## src/rtl/rx_word_packer.sv

```systemverilog
// GMII receive front end: strips preamble/SFD, packs frame bytes big-endian into 32-bit words with sof/eof framing.
// Latency: a word leaves 5 cycles after its last byte; the final word leaves 1 or 2 cycles after rxdv falls.
// No backpressure: the PHY byte stream cannot be stalled, so output words are pulses that must be taken when presented.
module rx_word_packer #(
    parameter int MAXWORDS = 380,
    parameter int MAXPRE   = 15
) (
    input  logic        clock,
    input  logic        reset,
    input  logic        rxdv,
    input  logic        rxer,
    input  logic [7:0]  rxd,
    output logic        validout,
    output logic        sof,
    output logic        eof,
    output logic [31:0] dataout,
    output logic [2:0]  lastbytes,
    output logic        frameerror,
    output logic [15:0] framecount
);
    localparam int PW = $clog2(MAXPRE + 1);
    localparam int WW = $clog2(MAXWORDS + 1);
    localparam int BW = $clog2(4 * MAXWORDS + 5);

    typedef enum logic [2:0] {DROP, IDLE, PREAMBLE, DATA, FLUSH} state_t;

    state_t        state, state_nxt;
    logic [PW-1:0] precount, precount_nxt;
    logic [BW-1:0] bytecount, bytecount_nxt;
    logic [WW-1:0] wordcount, wordcount_nxt;
    logic [31:0]   pack, pack_nxt;
    logic [31:0]   hold, hold_nxt;
    logic          hold_vld, hold_vld_nxt;
    logic          first, first_nxt;
    logic          errflag, errflag_nxt;
    logic          valid_nxt, sof_nxt, eof_nxt, fe_nxt;
    logic [31:0]   data_nxt;
    logic [2:0]    lb_nxt;
    logic [15:0]   fc_nxt;
    logic [1:0]    lane;
    logic [31:0]   merged;
    logic          bad;

    always_comb begin
        state_nxt     = state;
        precount_nxt  = precount;
        bytecount_nxt = bytecount;
        wordcount_nxt = wordcount;
        pack_nxt      = pack;
        hold_nxt      = hold;
        hold_vld_nxt  = hold_vld;
        first_nxt     = first;
        errflag_nxt   = errflag;
        valid_nxt     = 1'b0;
        sof_nxt       = 1'b0;
        eof_nxt       = 1'b0;
        fe_nxt        = 1'b0;
        data_nxt      = '0;
        lb_nxt        = '0;
        fc_nxt        = framecount;
        lane          = bytecount[1:0];
        merged        = pack;
        // lane 0 lands in [31:24]
        merged[{~lane, 3'b000} +: 8] = rxd;
        bad           = errflag | (bytecount < BW'(64));

        case (state)
            DROP: begin
                if (!rxdv) state_nxt = IDLE;
            end
            IDLE: begin
                if (rxdv) begin
                    if (rxd == 8'h55) begin
                        state_nxt    = PREAMBLE;
                        precount_nxt = PW'(1);
                    end else begin
                        state_nxt = DROP;
                    end
                end
            end
            PREAMBLE: begin
                if (!rxdv) begin
                    state_nxt = IDLE;
                end else if (rxd == 8'h55) begin
                    if (precount >= PW'(MAXPRE)) state_nxt = DROP;
                    else                         precount_nxt = precount + 1'b1;
                end else if (rxd == 8'hD5) begin
                    state_nxt     = DATA;
                    bytecount_nxt = '0;
                    wordcount_nxt = '0;
                    errflag_nxt   = 1'b0;
                    first_nxt     = 1'b1;
                    pack_nxt      = '0;
                    hold_vld_nxt  = 1'b0;
                end else begin
                    state_nxt = DROP;
                end
            end
            DATA: begin
                if (rxdv) begin
                    errflag_nxt   = errflag | rxer;
                    bytecount_nxt = bytecount + 1'b1;
                    if (lane == 2'd3) begin
                        pack_nxt = '0;
                        if (wordcount == WW'(MAXWORDS)) begin
                            // Frame too long: close it on the held word and discard the rest.
                            valid_nxt    = 1'b1;
                            sof_nxt      = first;
                            eof_nxt      = 1'b1;
                            fe_nxt       = 1'b1;
                            lb_nxt       = 3'd4;
                            data_nxt     = hold;
                            first_nxt    = 1'b0;
                            hold_vld_nxt = 1'b0;
                            state_nxt    = DROP;
                        end else begin
                            wordcount_nxt = wordcount + 1'b1;
                            if (hold_vld) begin
                                valid_nxt = 1'b1;
                                sof_nxt   = first;
                                data_nxt  = hold;
                                first_nxt = 1'b0;
                            end
                            hold_nxt     = merged;
                            hold_vld_nxt = 1'b1;
                        end
                    end else begin
                        pack_nxt = merged;
                    end
                end else if (lane == 2'd0) begin
                    if (hold_vld) begin
                        valid_nxt = 1'b1;
                        sof_nxt   = first;
                        eof_nxt   = 1'b1;
                        fe_nxt    = bad;
                        lb_nxt    = 3'd4;
                        data_nxt  = hold;
                        if (!bad) fc_nxt = framecount + 1'b1;
                    end
                    first_nxt    = 1'b0;
                    hold_vld_nxt = 1'b0;
                    state_nxt    = IDLE;
                end else begin
                    // Partial tail: release the held word now, the padded tail next cycle.
                    if (hold_vld) begin
                        valid_nxt = 1'b1;
                        sof_nxt   = first;
                        data_nxt  = hold;
                        first_nxt = 1'b0;
                    end
                    hold_vld_nxt = 1'b0;
                    state_nxt    = FLUSH;
                end
            end
            FLUSH: begin
                valid_nxt = 1'b1;
                sof_nxt   = first;
                eof_nxt   = 1'b1;
                fe_nxt    = bad;
                lb_nxt    = {1'b0, lane};
                data_nxt  = pack;
                first_nxt = 1'b0;
                if (!bad) fc_nxt = framecount + 1'b1;
                state_nxt = rxdv ? DROP : IDLE;
            end
            default: state_nxt = DROP;
        endcase
    end

    always_ff @(posedge clock or negedge reset) begin
        if (!reset) begin
            state      <= DROP;
            precount   <= '0;
            bytecount  <= '0;
            wordcount  <= '0;
            pack       <= '0;
            hold       <= '0;
            hold_vld   <= 1'b0;
            first      <= 1'b0;
            errflag    <= 1'b0;
            validout   <= 1'b0;
            sof        <= 1'b0;
            eof        <= 1'b0;
            frameerror <= 1'b0;
            dataout    <= '0;
            lastbytes  <= '0;
            framecount <= '0;
        end else begin
            state      <= state_nxt;
            precount   <= precount_nxt;
            bytecount  <= bytecount_nxt;
            wordcount  <= wordcount_nxt;
            pack       <= pack_nxt;
            hold       <= hold_nxt;
            hold_vld   <= hold_vld_nxt;
            first      <= first_nxt;
            errflag    <= errflag_nxt;
            validout   <= valid_nxt;
            sof        <= sof_nxt;
            eof        <= eof_nxt;
            frameerror <= fe_nxt;
            dataout    <= data_nxt;
            lastbytes  <= lb_nxt;
            framecount <= fc_nxt;
        end
    end
endmodule

```

## config.mk

```make
export PLATFORM = ihp-sg13g2
export DESIGN_NAME = rx_word_packer
export DESIGN_NICKNAME = d
export VERILOG_FILES = /design/src/rtl/rx_word_packer.sv
export SDC_FILE = /design/constraint.sdc
export NUM_CORES = 1
export LEC_CHECK = 0
export BUFFER_PORTS_ARGS = -buffer_cell sg13g2_buf_4
export CORE_ASPECT_RATIO = 1.25
export CORE_MARGIN = 22
export CORE_UTILIZATION = 47
export DETAILED_ROUTE_END_ITERATION = 8
export GPL_TIMING_DRIVEN = 0
export PLACE_DENSITY = 0.7
export SYNTH_ARGS = -nofsm -noshare
export SYNTH_HDL_FRONTEND = slang
export SYNTH_SLANG_ARGS = --single-unit
```

## constraint.sdc

```tcl
create_clock -name clock -period 2.9 [get_ports clock]
set_input_delay 0.435 -clock clock [delete_from_list [all_inputs] [get_ports clock]]
set_output_delay 0.435 -clock clock [all_outputs]
set_load 0.03 [all_outputs]
```

* After elaboration in Yosys (flattened, before gate mapping) *
Cells that the tools add are included.

operators by class
  add/subtract/negate cells = 5
  multipliers = 0
  divide/modulo/power cells = 0
  $lt $le $gt $ge = 2
  eq/ne operators = 25
  shifts and indexed selects = 2
  muxes and demuxes = 91
  bitwise logic cells = 4
  reduce and logical (&&, ||, !) cells = 14

operators by type and width
  kind                                                                           number
  32-bit 2-to-1 mux                                                              9
  32-bit case mux with 2 select lines                                            2
  16-bit 2-to-1 mux                                                              4
  9-bit 2-to-1 mux                                                               6
  11-bit 2-to-1 mux                                                              4
  3-bit 2-to-1 mux                                                               14
  32-bit bitwise mux                                                             1
  16-bit case mux with 2 select lines                                            1
  8-bit by 7-bit variable shift with 32-bit output, first input constant         1
  8-bit by 7-bit indexed part select with 32-bit output                          1
  1-bit 2-to-1 mux                                                               31
  2-bit inequality test, second input constant                                   14
  11-bit case mux with 2 select lines                                            1
  4-bit 2-to-1 mux                                                               5
  5-bit AND reduction                                                            4
  9-bit case mux with 2 select lines                                             1
  16-bit by 1-bit adder with 16-bit output, second input constant                1
  3-bit case mux with 5 select lines                                             1
  1-bit case mux with 2 select lines                                             6
  11-bit by 1-bit adder with 11-bit output, second input constant                1
  11-bit by 7-bit less-than comparator with 1-bit output, second input constant  1
  9-bit by 1-bit adder with 9-bit output, second input constant                  1
  9-bit equality test, second input constant                                     1
  8-bit by 7-bit equality test with 1-bit output, second input constant          1
  24 further kinds                                                               31

word-level totals
  flip-flop bits (word level) = 149
  latch bits = 0
  bits in writable memories = 0
  ROM bits = 0
  bits of input ports = 12
  output and inout port bits = 55
  memories = 0

* Logic depth before layout (Yosys ltp) *
Gate-level depths: netlist of run 1.

  depth in word-level cells = 7
  gate-level depth with buffers = 10

* Worst setup path after synthesis of run 1 *
Ideal clock, no wire load.

  kind = input -> register
  start point = input port rxd[1]
  end point = register wordcount[8]
  arrival = 1.330 ns
  data required time = 2.782 ns
  slack = 1.452 ns
  cell stages on the path = 7
  path through = nand2b_1 > or4_1 > buf_4 > a221oi_1 > buf_4 > nand3_1 > mux2_1

on the way
  longest elaborated chain between the ends = 3
  elaborated cells on any way between the ends = 5
  those cells by class = eq/ne (4); reduce/logical (1)

RTL lines
  element                                                                                       RTL line  source
  from (decl)                                                                                   12        input logic [7:0] rxd,
  8-bit equality test / 8-bit by 7-bit equality test with 1-bit output (equally long branches)  87, 84
  2-bit inequality test (no source line)                                                        --
  7-bit AND reduction (no source line) *                                                        --
  to (signal assigned)                                                                          192       wordcount <= wordcount_nxt;
  to (decl)                                                                                     30        logic [WW-1:0] wordcount, wordcount_nxt;

Every way passes the cells marked *; elsewhere a longest branch is shown, timed or not.
A chain may end at the register's enable or synchronous reset.

* Worst setup path after layout of run 1 *
  start point = register state[0]
  end point = register hold[15]

on the way
  longest elaborated chain between the ends = 2

RTL lines
  element                                         RTL line  source
  from (decl)                                     27        state_t state, state_nxt;
  from (signal assigned)                          189       state <= state_nxt;
  3-bit by 2-bit equality test with 1-bit output  67        case (state)
  4-bit AND reduction (no source line)            --
  to (signal assigned)                            194       hold <= hold_nxt;
  to (decl)                                       32        logic [31:0] hold, hold_nxt;

Every way passes these cells.

==> results of run 1 <==
==> metrics by stage <==
| step | hold WS [ps] | instance area (um^2) | utilization, % | power, mW | worst slack [ps] |
|---|---|---|---|---|---|
| final | 251 | 15300 | 59.4 | 5.38 | 846 |
| after global routing | 243 | 15300 | 59.4 | 5.52 | 781 |
| after CTS | 238 | 15300 | 59.4 | 5.39 | 902 |
| after detailed placement | 267 | 13700 | 53.4 | 3.03 | 888 |
| after global placement | 265 | 13300 | 51.8 | 3.01 | 1250 |
| after floorplan | 256 | 12400 | - | 2.95 | 1450 |
==> worst register-to-register path: stages, from the launching register on <==
cell             delay, ps
sg13g2_dfrbpq_1        170
sg13g2_buf_4            90
sg13g2_buf_1           160
sg13g2_nand3b_1        110
sg13g2_buf_1           130
sg13g2_or2_1           130
sg13g2_buf_4           110
sg13g2_nor3_2          120
sg13g2_buf_4           150
sg13g2_buf_1           250
sg13g2_buf_8           150
sg13g2_buf_1           180
sg13g2_nor2_1           80
sg13g2_a21oi_1          90
==> cell usage after synthesis (all sizes together) (10+ instances only) <==
cell and n:
a21o 26, a21oi 50, and2 12, buf 42
dfrbpq 149, inv 58, mux2 10, nand2 79
nand2b 13, nand3 25, nor2 54, nor2b 27
nor3 13, o21ai 81, xnor2 14
==> sequential cells by signal, summed over array words and instances (netlist names), 4 cells and up <==
register / count
framecount: 16
dataout: 32
bytecount: 11
hold: 32
pack: 32
precount: 4
wordcount: 9
==> cells in the final DEF, fill, tap and decap left out, types with 2 or more instances in the layout <==
master	Yosys	layout
sg13g2_mux2_1	9	9
sg13g2_xnor2_1	14	14
sg13g2_a21o_1	26	26
sg13g2_nand2b_1	13	13
sg13g2_o21ai_1	81	81
sg13g2_and3_1	3	3
sg13g2_buf_1	16	71
sg13g2_nand3b_1	5	5
sg13g2_and4_1	4	4
sg13g2_nor3_2	2	2
sg13g2_buf_4	14	79
sg13g2_inv_1	57	68
sg13g2_nor3_1	11	11
sg13g2_nor2_2	2	2
sg13g2_xor2_1	4	4
sg13g2_nor2_1	52	52
sg13g2_nand3_1	25	25
sg13g2_buf_16	0	16
sg13g2_dfrbpq_1	149	149
sg13g2_buf_8	6	39
sg13g2_a221oi_1	6	6
sg13g2_and2_1	12	12
sg13g2_a21oi_1	49	49
sg13g2_a22oi_1	4	4
sg13g2_nand2_1	79	79
sg13g2_nor2b_1	26	26
sg13g2_buf_2	6	6
sg13g2_nand4_1	8	8
sg13g2_nor4_1	3	3
sg13g2_or2_1	3	3
==> metal layers <==
layer,part of all wire [%],wire length (um),track usage [%],up-vias
Metal2,54,13400,21.0,2673
Metal5,0,0,0,-
Metal4,4.0,1010,0.104,0
Metal3,42,10500,11.7,171
Metal1,-,-,-,2791
==> worst max-delay path by stage <==
| stage | start | end | slack [ps] | cells after the start |
|---|---|---|---|---|
| after floorplan | rxd[1] | wordcount[8] | 1450 | 7 |
| after global placement | rxd[6] | wordcount[8] | 1250 | 8 |
| after detailed placement | rxd[6] | wordcount[2] | 890 | 10 |
| after CTS | state[0] | hold[15] | 900 | 13 |
| after global routing | state[0] | hold[16] | 780 | 12 |
| final | state[0] | hold[15] | 850 | 13 |
==> cell type report <==
type,count,share of cell area [%]
buffer,42,3.37
clock buffer,49,9.83
clock inverter,11,0.391
inverter,58,2.07
multi-input combinational,447,27.9
sequential,149,47.7
timing repair buffer,120,8.77
==> cell families after synthesis <==
logic type	synth area share (%)
AO/OA/AOI/OAI	13.3
multiplexers	1.48
XOR/XNOR	2.11
flip-flops	58.9
buffers and inverters	6.72
AND/OR/NAND/NOR	17.5
==> power groups by stage <==
stage                     clock network, mW  registers, mW  logic, mW
after floorplan                           0           2.86     0.0886
final                                  2.37           2.84      0.172
after global routing                   2.48           2.84      0.189
after global placement                    0           2.86      0.150
after CTS                              2.38           2.84      0.171
after detailed placement                  0           2.86      0.168
==> metrics list, run 1 <==
* Residual antenna-violating net count after detailed routing: 0
- Kind of end point of the critical path: flip-flop
- Flip-flop and latch count after synthesis: 149
* Die width: 189 um
* Final Hold Violating Endpoints: 0
- Final routed DRC violation total: 0
* Worst flop-to-flop path startpoint: state[0]
- At the worst endpoint, the required time is around 3100 ps.
* Number of max-fanout violations in the final report: 1
- Final weighted congestion in routability-driven placement: 0.521
* Number of antenna violations at the first check in global routing: 0
- The path class of the tightest hold or removal check is input port to flip-flop.
* Vias in the first global route: 5624
- Worst-Skew Late Latency: 370 ps
* Number of DRC markers after the initial detailed-route iteration: 312
- Including well taps, the total number of placed cells is 816.
- Max-cap violations: 0
- After technology mapping, the gate count stands at 696.
- The count of cells in the finished layout, fillers not included, comes to 876.
* Internal power: about 4.5 mW
- The core region is ~0.026 mm^2.
* Number of endpoints failing setup at the final stage: 0
* Crit path buffers/inverters: 8
- Worst flop-to-flop path endpoint: hold[15]
- Hold-critical path endpoint: hold[7]
- RSZ-0062 raised after global routing: no
- Post-synth cell types: 36
* Seq. cell area: 0.00730 mm^2
- Cell at the root of the clock tree: sg13g2_buf_8
- Hold Crit Start: rxd[7]
* Minimum clock period: 2050 ps
* Layout cell share with drive strength beyond 1: roughly 17%
- The cell family contributing the most delay on the critical path is buffers and inverters.
* Aggregate negative setup slack: 0 ps
- Global-route wire length before repair: ~39 mm
- For this design the ratio of total power to cell area is 352 mW/mm^2.
* Initial core utilization: between 40% and 50%
* Worst hold stages: 3
- Counting along the longest clock path gives a buffer depth of 3.
- Arrival time worst endpoint: 2280 ps
* Relative slew margins: 85.5%
- Static timing analysis puts the maximum clock frequency at 487 MHz.
- Total Die Area: 0.0427 mm^2
- Least-Margin Pin Slew: 363 ps
- Well-Tap Cells: 0
- TritonCTS Buffers: between 40 and 50
- Worst-case register-to-register setup slack: 850 ps
* CP startpoint kind: flip-flop
- The multi-input combinational cells in the finished layout cover a total of between 0.004 and 0.005 mm^2.
- Share of total power consumed by net switching: 15.9%
- Total global routing track utilization: 7.95%
* Top-level I/O count: 67
- Of the total power, combinational logic draws 3.2%.
- Number of diodes added for antenna fixing: 0
- Primary flip-flop cell chosen by synthesis mapping: sg13g2_dfrbpq_1
- Critical Setup Path Class: flip-flop to flip-flop
- Total overflow reported by the global router: 0
* DP HPWL: 18.3 mm
- P&R area growth vs syn: 23.4%
* Final count of pins violating max slew: 0
- Number of I/O port buffers: 65
- Cells taking the most area after synthesis: sg13g2_dfrbpq_1 (59%), sg13g2_o21ai_1 (5.9%), sg13g2_nand2_1 (4.6%), sg13g2_a21oi_1 (3.6%), sg13g2_nor2_1 (3.0%)
- The number of nets handed over by synthesis was 708.
- The share of the Yosys chip area taken by registers is 58.9%.
* Most used cell, CP: sg13g2_buf_1
* Cell type with the highest aggregate area in the netlist: sg13g2_dfrbpq_1
* Switching power of the nets: 0.855 mW
* Number of rows created at floorplan: 47
* Filler cell count in the final layout: about 1300
- Mapped Avg Cell Area: 17.8 um^2
- Clock-pin slew on the worst setup and hold paths: around 30 ps
- The cell area that synthesis handed to floorplanning was roughly 0.012 mm^2.
* Sink count of the clock tree: 149
- For this run, the number of Yosys warnings is 1.
- On the final layout, the worst clock skew is 6.75 ps.
* First-pass DRT Iterations: 4
- After detailed routing, the total wire length is 24.9 mm.
- DR WL/cell: about 28 um
* Number of gates resized after cts: 0
- After clock tree synthesis, the flow added hold-fix buffers numbering 0.
- The synthesized design devotes to its leading area cell type about three fifths of total area.
- TritonCTS built the clock tree.
* Worst VDD drop: between 0.006 and 0.007 V
- In the finished design, the share of the clock period the worst path needs comes to 70.8%.
* Nets: 879
* Delay of the slowest cell on the worst path: 250 ps
- Status: finished with violations
- Die Y-Extent: 226 um
* Max stage delay cell, worst path: sg13g2_buf_1
- In this run the worst path has a maximum fanout of 8.
- Via/cell ratio: 6.43
* Via count: 5635
* Worst reg2reg path depth: 13
- Entering global routing, the biggest net connects 17 pins.
- The checks that failed: fanout limit.
- Clock network fraction of design power: 44.0%
- Maximum level of the CTS H-tree: 5
- Sequential cells account for 52.8% of the total power.
- Series of cell instances along the critical path: buf_4, buf_1, nand3b_1, buf_1, or2_1, buf_4, nor3_2, buf_4, buf_1, buf_8, buf_1, nor2_1, a21oi_1
- The analysis attributes to cell leakage a power of 776 nW.
* Number of buffers inserted to repair setup after CTS: 0
Power figures use the tool's default switching activity.
==> run 2: changes to the inputs <==
==> constraint.sdc (replaced) <==
create_clock -name clock -period 1.98 [get_ports clock]
set_input_delay 0.297 -clock clock [delete_from_list [all_inputs] [get_ports clock]]
set_output_delay 0.297 -clock clock [all_outputs]
set_load 0.03 [all_outputs]
==> run 2 against run 1 <==
The flow still finishes with violations (fanout limit); die area did not move; power increased by 46%; cell area is essentially flat.
==> metrics list, run 2 (synthesis gave the netlist of run 1 again) <==
- Most used cells in the layout excluding fill and tap cells: sg13g2_dfrbpq_1 (149), sg13g2_o21ai_1 (81), sg13g2_nand2_1 (79), sg13g2_buf_4 (79), sg13g2_inv_1 (68)
* Worst-Skew Late Latency: 370 ps (about the same)
* Cell total after placement: 816 (unchanged)
- Total Die Area: 0.0427 mm^2 (unchanged)
- Pwr/cell area: 515 mW/mm^2 (+46%)
* Well-Tap Cells: 0 (unchanged)
* Arrival time worst endpoint: 2130 ps (-150 ps)
- The TritonCTS buffer count came to 49 (unchanged).
* Final worst-path setup slack: 90.0 ps (-756 ps)
- The fraction of final layout cells sized beyond drive strength 1 came to 17.6% (+0.46 points).
- Final count of pins violating max slew: 0 (unchanged)
* Final routed DRC violation total: 0 (unchanged)
- The number of H-tree branching levels came to 5 (unchanged).
- Clk buf depth: 3 (unchanged)
- The number of stages on the worst hold path was 3 (unchanged).
- Final Cycle Share: 95.5% (+25 points)
* Nets: 879 (unchanged)
- The flow ran to the end, but the final reports show violations.
- Most used cell, CP: sg13g2_buf_4
- Wl on Metal2: 13.4 mm (-0.42%)
- Cell type group with the largest total delay on the critical path: buffers and inverters
- Worst setup slack before clock tree synthesis: -1.78 ps (-889 ps)
* Clock tree from TritonCTS: built
* Number of antenna violations at the first check in global routing: 0 (unchanged)
* Critical Setup Path Class: flip-flop to flip-flop
- The tightest min-delay check is of the input port to flip-flop type.
- Minimum clock period: 1890 ps (-164 ps)
* Final Hold Violating Endpoints: 0 (unchanged)
- The routed wire length on Metal3 is 10.5 mm (+0.18%).
- Kind of end point of the critical path: flip-flop
- Total overflow reported by the global router: 0 (unchanged)
* Worst flop-to-flop path startpoint: state[0]
- The endpoint identified for the worst register-to-register timing path is hold[10].
* Startpoint of the most critical setup path: state[0]
- Violations in the final reports: fanout limit
- The die extent in x came to 189 um (unchanged).
* Least-Margin Pin Slew: 363 ps (unchanged)
* Series of cell instances along the critical path: buf_4, buf_1, nand3b_1, buf_1, or2_1, buf_4, nor3_2, buf_4, buf_2, buf_4, buf_1, a21oi_1
- The overall via count from detail_route was 5650 (+0.27%).
- The count of input and output buffers came to 65 (unchanged).
* P&R area growth vs syn: 23.5% (about the same)
- Total global routing track utilization: 7.95% (about the same)
* Leakage dissipation: 775 nW (about the same)
* Cell at the root of the clock tree: sg13g2_buf_8
- The largest net degree at the start of global routing came to 17 (unchanged).
* Sink count of the clock tree: 149 (unchanged)
- DP HPWL: 18.3 mm (unchanged)
- The wire length of the first global-routing pass was 39.1 mm (about the same).
* Clock skew after layout: 7.78 ps (+1.03 ps)
* CP startpoint kind: flip-flop
* Number of buffers inserted to repair setup after CTS: 0 (unchanged)
- The number of antenna diodes is 0 (unchanged).
- First-pass DRT Iterations: 4 (unchanged)
* Worst VDD drop: 0.00889 V (+39%)
- The clock transition at the registers of the reported paths came to 30 ps (about the same).
* Commonest non-fill, non-tap cell in the layout: sg13g2_dfrbpq_1
- The worst hold path terminates at hold[7].
- The core footprint was 0.0258 mm^2 (unchanged).
- The via count of the first global-routing pass is 5625 (+0.018%).
* DR WL/cell: 28.4 um (about the same)
- The row count came to 47 (unchanged).
* Routed wire length on Metal4: 1.05 mm (+4.6%)
- Maximum net fanout on the critical path: 8 (unchanged)
* Registers with the most flip-flops: dataout: 32 flops, hold: 32 flops, pack: 32 flops
- In this run the most critical hold path is launched from rxd[7].
- Final cell count without fillers: 876 (unchanged)
- Worst-case register-to-register setup slack: 90 ps (-760 ps)
- Die Y-Extent: 226 um (unchanged)
- Number of DRC markers after the initial detailed-route iteration: 297 (-4.8%)
- Via/cell ratio: 6.45 (+0.27%)
- The final setup violation count came to 0 (unchanged).
- The headroom to the max-slew limit came to 85.5% (unchanged).
* Max-cap violations: 0 (unchanged)
* Max stage delay cell, worst path: sg13g2_buf_1
* Delay of the slowest cell on the worst path: 180 ps (-70 ps)
* Final weighted congestion in routability-driven placement: 0.521 (unchanged)
* Total wire length after detailed routing: 24.9 mm (about the same)
- The remaining antenna violation count came to 0 (unchanged).
- Routed signal wires occupy layers up through Metal4.
- The number of cells on the worst reg-to-reg path came to 12 (-1).
- The critical path required time came to 2220 ps (-910 ps).
- Crit path buffers/inverters: 8 (unchanged)
* Number of max-fanout violations in the final report: 1 (unchanged)
- F_max: 529 MHz (+8.7%)
- Setup repair after global routing left no endpoint under its margin.
- Initial core utilization: 48.1% (unchanged)
* Filler cell count in the final layout: 1284 (+0.078%)
- Top-level I/O count: 67 (unchanged)
## run 2: area by class of cell
class                           instances  area, um^2  area share, %
Buffer                                 42         515           3.37
Clock buffer                           49        1500           9.82
Clock inverter                         11        59.9          0.391
Inverter                               58         318           2.07
Multi-Input combinational cell        447        4270           27.9
Sequential cell                       149        7300           47.7
Timing Repair Buffer                  120        1350           8.82
## run 2: routing by layer
metal,global-route usage [%],vias to the layer above
Metal4,0.104,0
Metal3,11.7,184
Metal5,0,-
Metal1,-,2794
Metal2,21.0,2672
## run 2: worst max path at each step
stage | end | slack [ps] | depth (start not counted)
after floorplan | wordcount[8] | 670 | 7
after global placement | wordcount[8] | 470 | 8
after detailed placement | hold[15] | -2 | 12
after CTS | hold[15] | 90 | 13
after global routing | hold[10] | 6 | 12
final | hold[10] | 90 | 12
## run 2: what timing repair did
item                       in CTS  in global routing
gates resized for setup         1                  3
hold endpoints to repair        0                  0
setup endpoints to repair       3                  4
hold buffers                    0                  0
## run 2: stage by stage
step / hold slack, ps / setup TNS [ps] / utilization [%] / instance area (um^2) / power (mW)
2_1_floorplan: 256 / 0 / - / 12400 / 4.32
6_report: 114 / 0 / 59.5 / 15300 / 7.89
3_3_place_gp: 265 / 0 / 51.8 / 13300 / 4.42
4_1_cts: 100 / 0 / 59.4 / 15300 / 7.90
5_1_grt: 105 / 0 / 59.5 / 15300 / 8.08
3_5_place_dp: 267 / -1.78 / 53.4 / 13700 / 4.44
## run 2: report_power, final
part	switching, mW	internal (mW)
Clock	1.06	2.41
Sequential	0.0318	4.13
Combinational	0.160	0.0919
Total	1.25	6.63
## run 2: tightest hold or removal path, delay by kind of cell
family,cells,cell delay [ps]
buffers and inverters,1,70
and+or+nand+nor,1,40
AOI/OAI and AO/OA,1,40
==> run 3: changes to the inputs <==
--- a/config.mk
+++ b/config.mk
@@ -10,7 +10,7 @@
 export CORE_MARGIN = 22
 export CORE_UTILIZATION = 47
 export DETAILED_ROUTE_END_ITERATION = 8
-export GPL_TIMING_DRIVEN = 0
+export GPL_TIMING_DRIVEN = 1
 export PLACE_DENSITY = 0.7
 export SYNTH_ARGS = -nofsm -noshare
 export SYNTH_HDL_FRONTEND = slang
==> constraint.sdc (replaced) <==
create_clock -name clock -period 2.5 [get_ports clock]
set_input_delay 0.375 -clock clock [delete_from_list [all_inputs] [get_ports clock]]
set_output_delay 0.375 -clock clock [all_outputs]
set_load 0.03 [all_outputs]
==> run 3 against run 2 <==
The run still ends with fanout limit unresolved; power decreased by 21%; wire length decreased by 8.0%; clock power decreased by 21%; cell area decreased by 2.9%; fmax increased by 12%; largest cell class unchanged; largest power group unchanged; highest routed layer is now Metal5.
==> metrics list, run 3 (synthesis gave the netlist of run 1 again) <==
* Vias in the first global route: 5518 (-1.9%)
- The overall global routing resource usage came to 7.44% (-0.51 points).
- DR WL/cell: 27.2 um (-4.5%)
- The number of DRC markers in iteration 0 came to 228 (-23%).
- F_max: 590 MHz (+12%)
* Power consumption: 6.21 mW (-21%)
- The fraction of power spent switching nets is 15.6% (-0.32 points).
* Via count: 5361 (-5.1%)
- Clock-pin slew on the worst setup and hold paths: 20 ps (about the same)
- The worst hold slack was 205 ps (+91.8 ps).
* Residual antenna-violating net count after detailed routing: 0 (unchanged)
- Number of diodes added for antenna fixing: 0 (unchanged)
- Nets: 847 (-3.6%)
- The final number of hold-violating endpoints was 0 (unchanged).
- The critical path required time is 2720 ps (+500 ps).
- The clock network fraction of design power came to 44.0% (about the same).
- The checks that failed: fanout limit.
- The actual transition at the worst max-transition pin was 494 ps (+131 ps).
* Kind of end point of the critical path: flip-flop
- The count of input and output buffers is 66 (+1.5%).
- Die width: 189 um (unchanged)
- TritonCTS Buffers: 49 (unchanged)
* Max stage delay cell, worst path: sg13g2_and4_1
* Cell area after layout: 0.0149 mm^2 (-2.9%)
- The clock latency on the worst-skew pair is 370 ps (about the same).
- Die Y-Extent: 226 um (unchanged)
- The maximum VDD drop was 0.00578 V (-35%).
* Arrival time worst endpoint: 1910 ps (-220 ps)
* Number of rows created at floorplan: 47 (unchanged)
* Routed wire length on Metal4: 543 um (-48%)
- CORE AREA: 0.0258 mm^2 (unchanged)
- Number of endpoints failing setup at the final stage: 0 (unchanged)
- The hold buffer count at cts is 0 (unchanged).
- The run finished, with violations left.
- The total setup buffers inserted after CTS was 0 (unchanged).
- The number of max-slew violations in the final report came to 0 (unchanged).
- Registers with the most flip-flops: dataout: 32 flops, hold: 32 flops, pack: 32 flops
- Internal power: 5.24 mW (-21%)
* Final Cycle Share: 67.8% (-28 points)
- Traced cell by cell, the critical path runs through and4_2, and4_1, nand2_1, a21o_1, buf_1, buf_1, o21ai_1.
* Switching power of the nets: 0.966 mW (-23%)
* Logic gate share of total power: 2.9% (-0.3 points)
* Hold Crit Start: rxd[3]
- Setup repair after global routing left no endpoint under its margin.
- By startpoint and endpoint, the worst setup path is classified as flip-flop to flip-flop.
- The wire length of the first global-routing pass is 36.9 mm (-5.6%).
- The highest cell delay on the worst timing path came to 250 ps (+70 ps).
- Via/cell ratio: 6.35 (-1.5%)
* Clock tree from TritonCTS: built
* Sink count of the clock tree: 149 (unchanged)
- The worst-case clock skew came to 6.79 ps (-0.990 ps).
* CP startpoint kind: flip-flop
- The max-fanout violation count was 1 (unchanged).
- In the layout the commonest cells are sg13g2_dfrbpq_1 (149), sg13g2_o21ai_1 (81), sg13g2_nand2_1 (79).
- Commonest non-fill, non-tap cell in the layout: sg13g2_dfrbpq_1
- The maximum fanout encountered on the critical timing path was 8 (unchanged).
* Leakage dissipation: 785 nW (+1.2%)
- Number of antenna violations at the first check in global routing: 0 (unchanged)
- The floorplan die area came to 0.0427 mm^2 (unchanged).
- The largest net degree at the start of global routing was 17 (unchanged).
- Relative slew margins: 80.3% (-5.2 points)
- Number of gates resized after cts: 0 (-1)
- The tree is rooted in a sg13g2_buf_8.
- In this run the worst setup path begins at wordcount[3].
- The most numerous cell type found on the critical path is sg13g2_buf_1.
- The count of TritonRoute iterations in the first routing pass was 4 (unchanged).
- Worst hold path type: input port to flip-flop
- The placed instance area is 0.0133 mm^2 (-3.1%).
- The fraction of final layout cells sized beyond drive strength 1 is 15.0% (-2.5 points).
- The placed wire-length estimate came to 17.2 mm (-6.2%).
- The deepest clock path buffer count came to 3 (unchanged).
- Routed signal wires occupy layers up through Metal5.
- The power density relative to cell area was 418 mW/mm^2 (-19%).
- The share of the core filled with cells in the final layout was 57.7% (-1.7 points).
* Top-level I/O count: 67 (unchanged)
* Maximum level of the CTS H-tree: 5 (unchanged)
- Worst flop-to-flop path startpoint: wordcount[3]
* Initial core utilization: 48.1% (unchanged)
- Well-Tap Cells: 0 (unchanged)
- The length of routed wiring on Metal2 was 12.7 mm (-5.3%).
* Final weighted congestion in routability-driven placement: 0.521 (about the same)
- Sequential fraction of design power: 53.1% (+0.3 points)
- Total wire length after detailed routing: 22.9 mm (-8.0%)
* Max-cap violations: 0 (unchanged)
- Metal3 routed WL: 9.70 mm (-7.4%)
- P&R area growth vs syn: 20.0%
- Aggregate negative setup slack: 0 ps (unchanged)
- The total congestion overflow was 0 (unchanged).
* Final routed DRC violation total: 0 (unchanged)
* Minimum clock period: 1690 ps (-196 ps)
==> run 3: cell types whose count changed in the layout (fill, tap and decap cells not counted) <==
cell	before	now
sg13g2_buf_1	67	62
sg13g2_buf_2	10	2
sg13g2_buf_4	79	66
sg13g2_buf_8	39	33
==> run 3: path summary, 6_finish.rpt <==
check | end | slack (ps) | depth (start not counted)
max | dataout[15] | 810 | 7
min | hold[3] | 210 | 3
max reg2reg | dataout[15] | 810 | 7
min reg2reg | pack[4] | 270 | 1
max in group asynchronous | dataout[8] | 1520 | 4
min in group asynchronous | framecount[12] | 230 | 1
==> run 3: final cells by class <==
class	count	area, um^2
clock buffer	49	1500
clock inverter	11	59.9
fill	1330	10900
inverter	58	318
multi-input combinational	447	4270
sequential	149	7300
timing repair buffer	130	1430
==> run 3: power by group through the flow <==
stage                     logic, mW  registers (mW)  clock network (mW)
after floorplan               0.103            3.32                   0
after global placement        0.170            3.32                   0
after detailed placement      0.175            3.33                   0
after CTS                     0.177            3.30                2.75
after global routing          0.198            3.31                2.87
final                         0.178            3.30                2.73
==> run 3: stage by stage <==
step / setup WS [ps] / std cells
2_1_floorplan: 1110 / 696
3_3_place_gp: 627 / 784
3_5_place_dp: 589 / 784
4_1_cts: 805 / 844
5_1_grt: 622 / 844
6_report: 806 / 844
==> run 3: critical path: cells and delay by family, from the launching register on <==
family / cells / cell delay, ps
buf+inv: 2 / 370
flops: 1 / 220
compound gates: 2 / 340
simple gates: 3 / 600
==> run 3: layer usage <==
layer   vias up  GRT usage [%]
Metal1     2732              -
Metal2     2502           19.8
Metal3      125           11.0
Metal4        2              0
Metal5        -              0
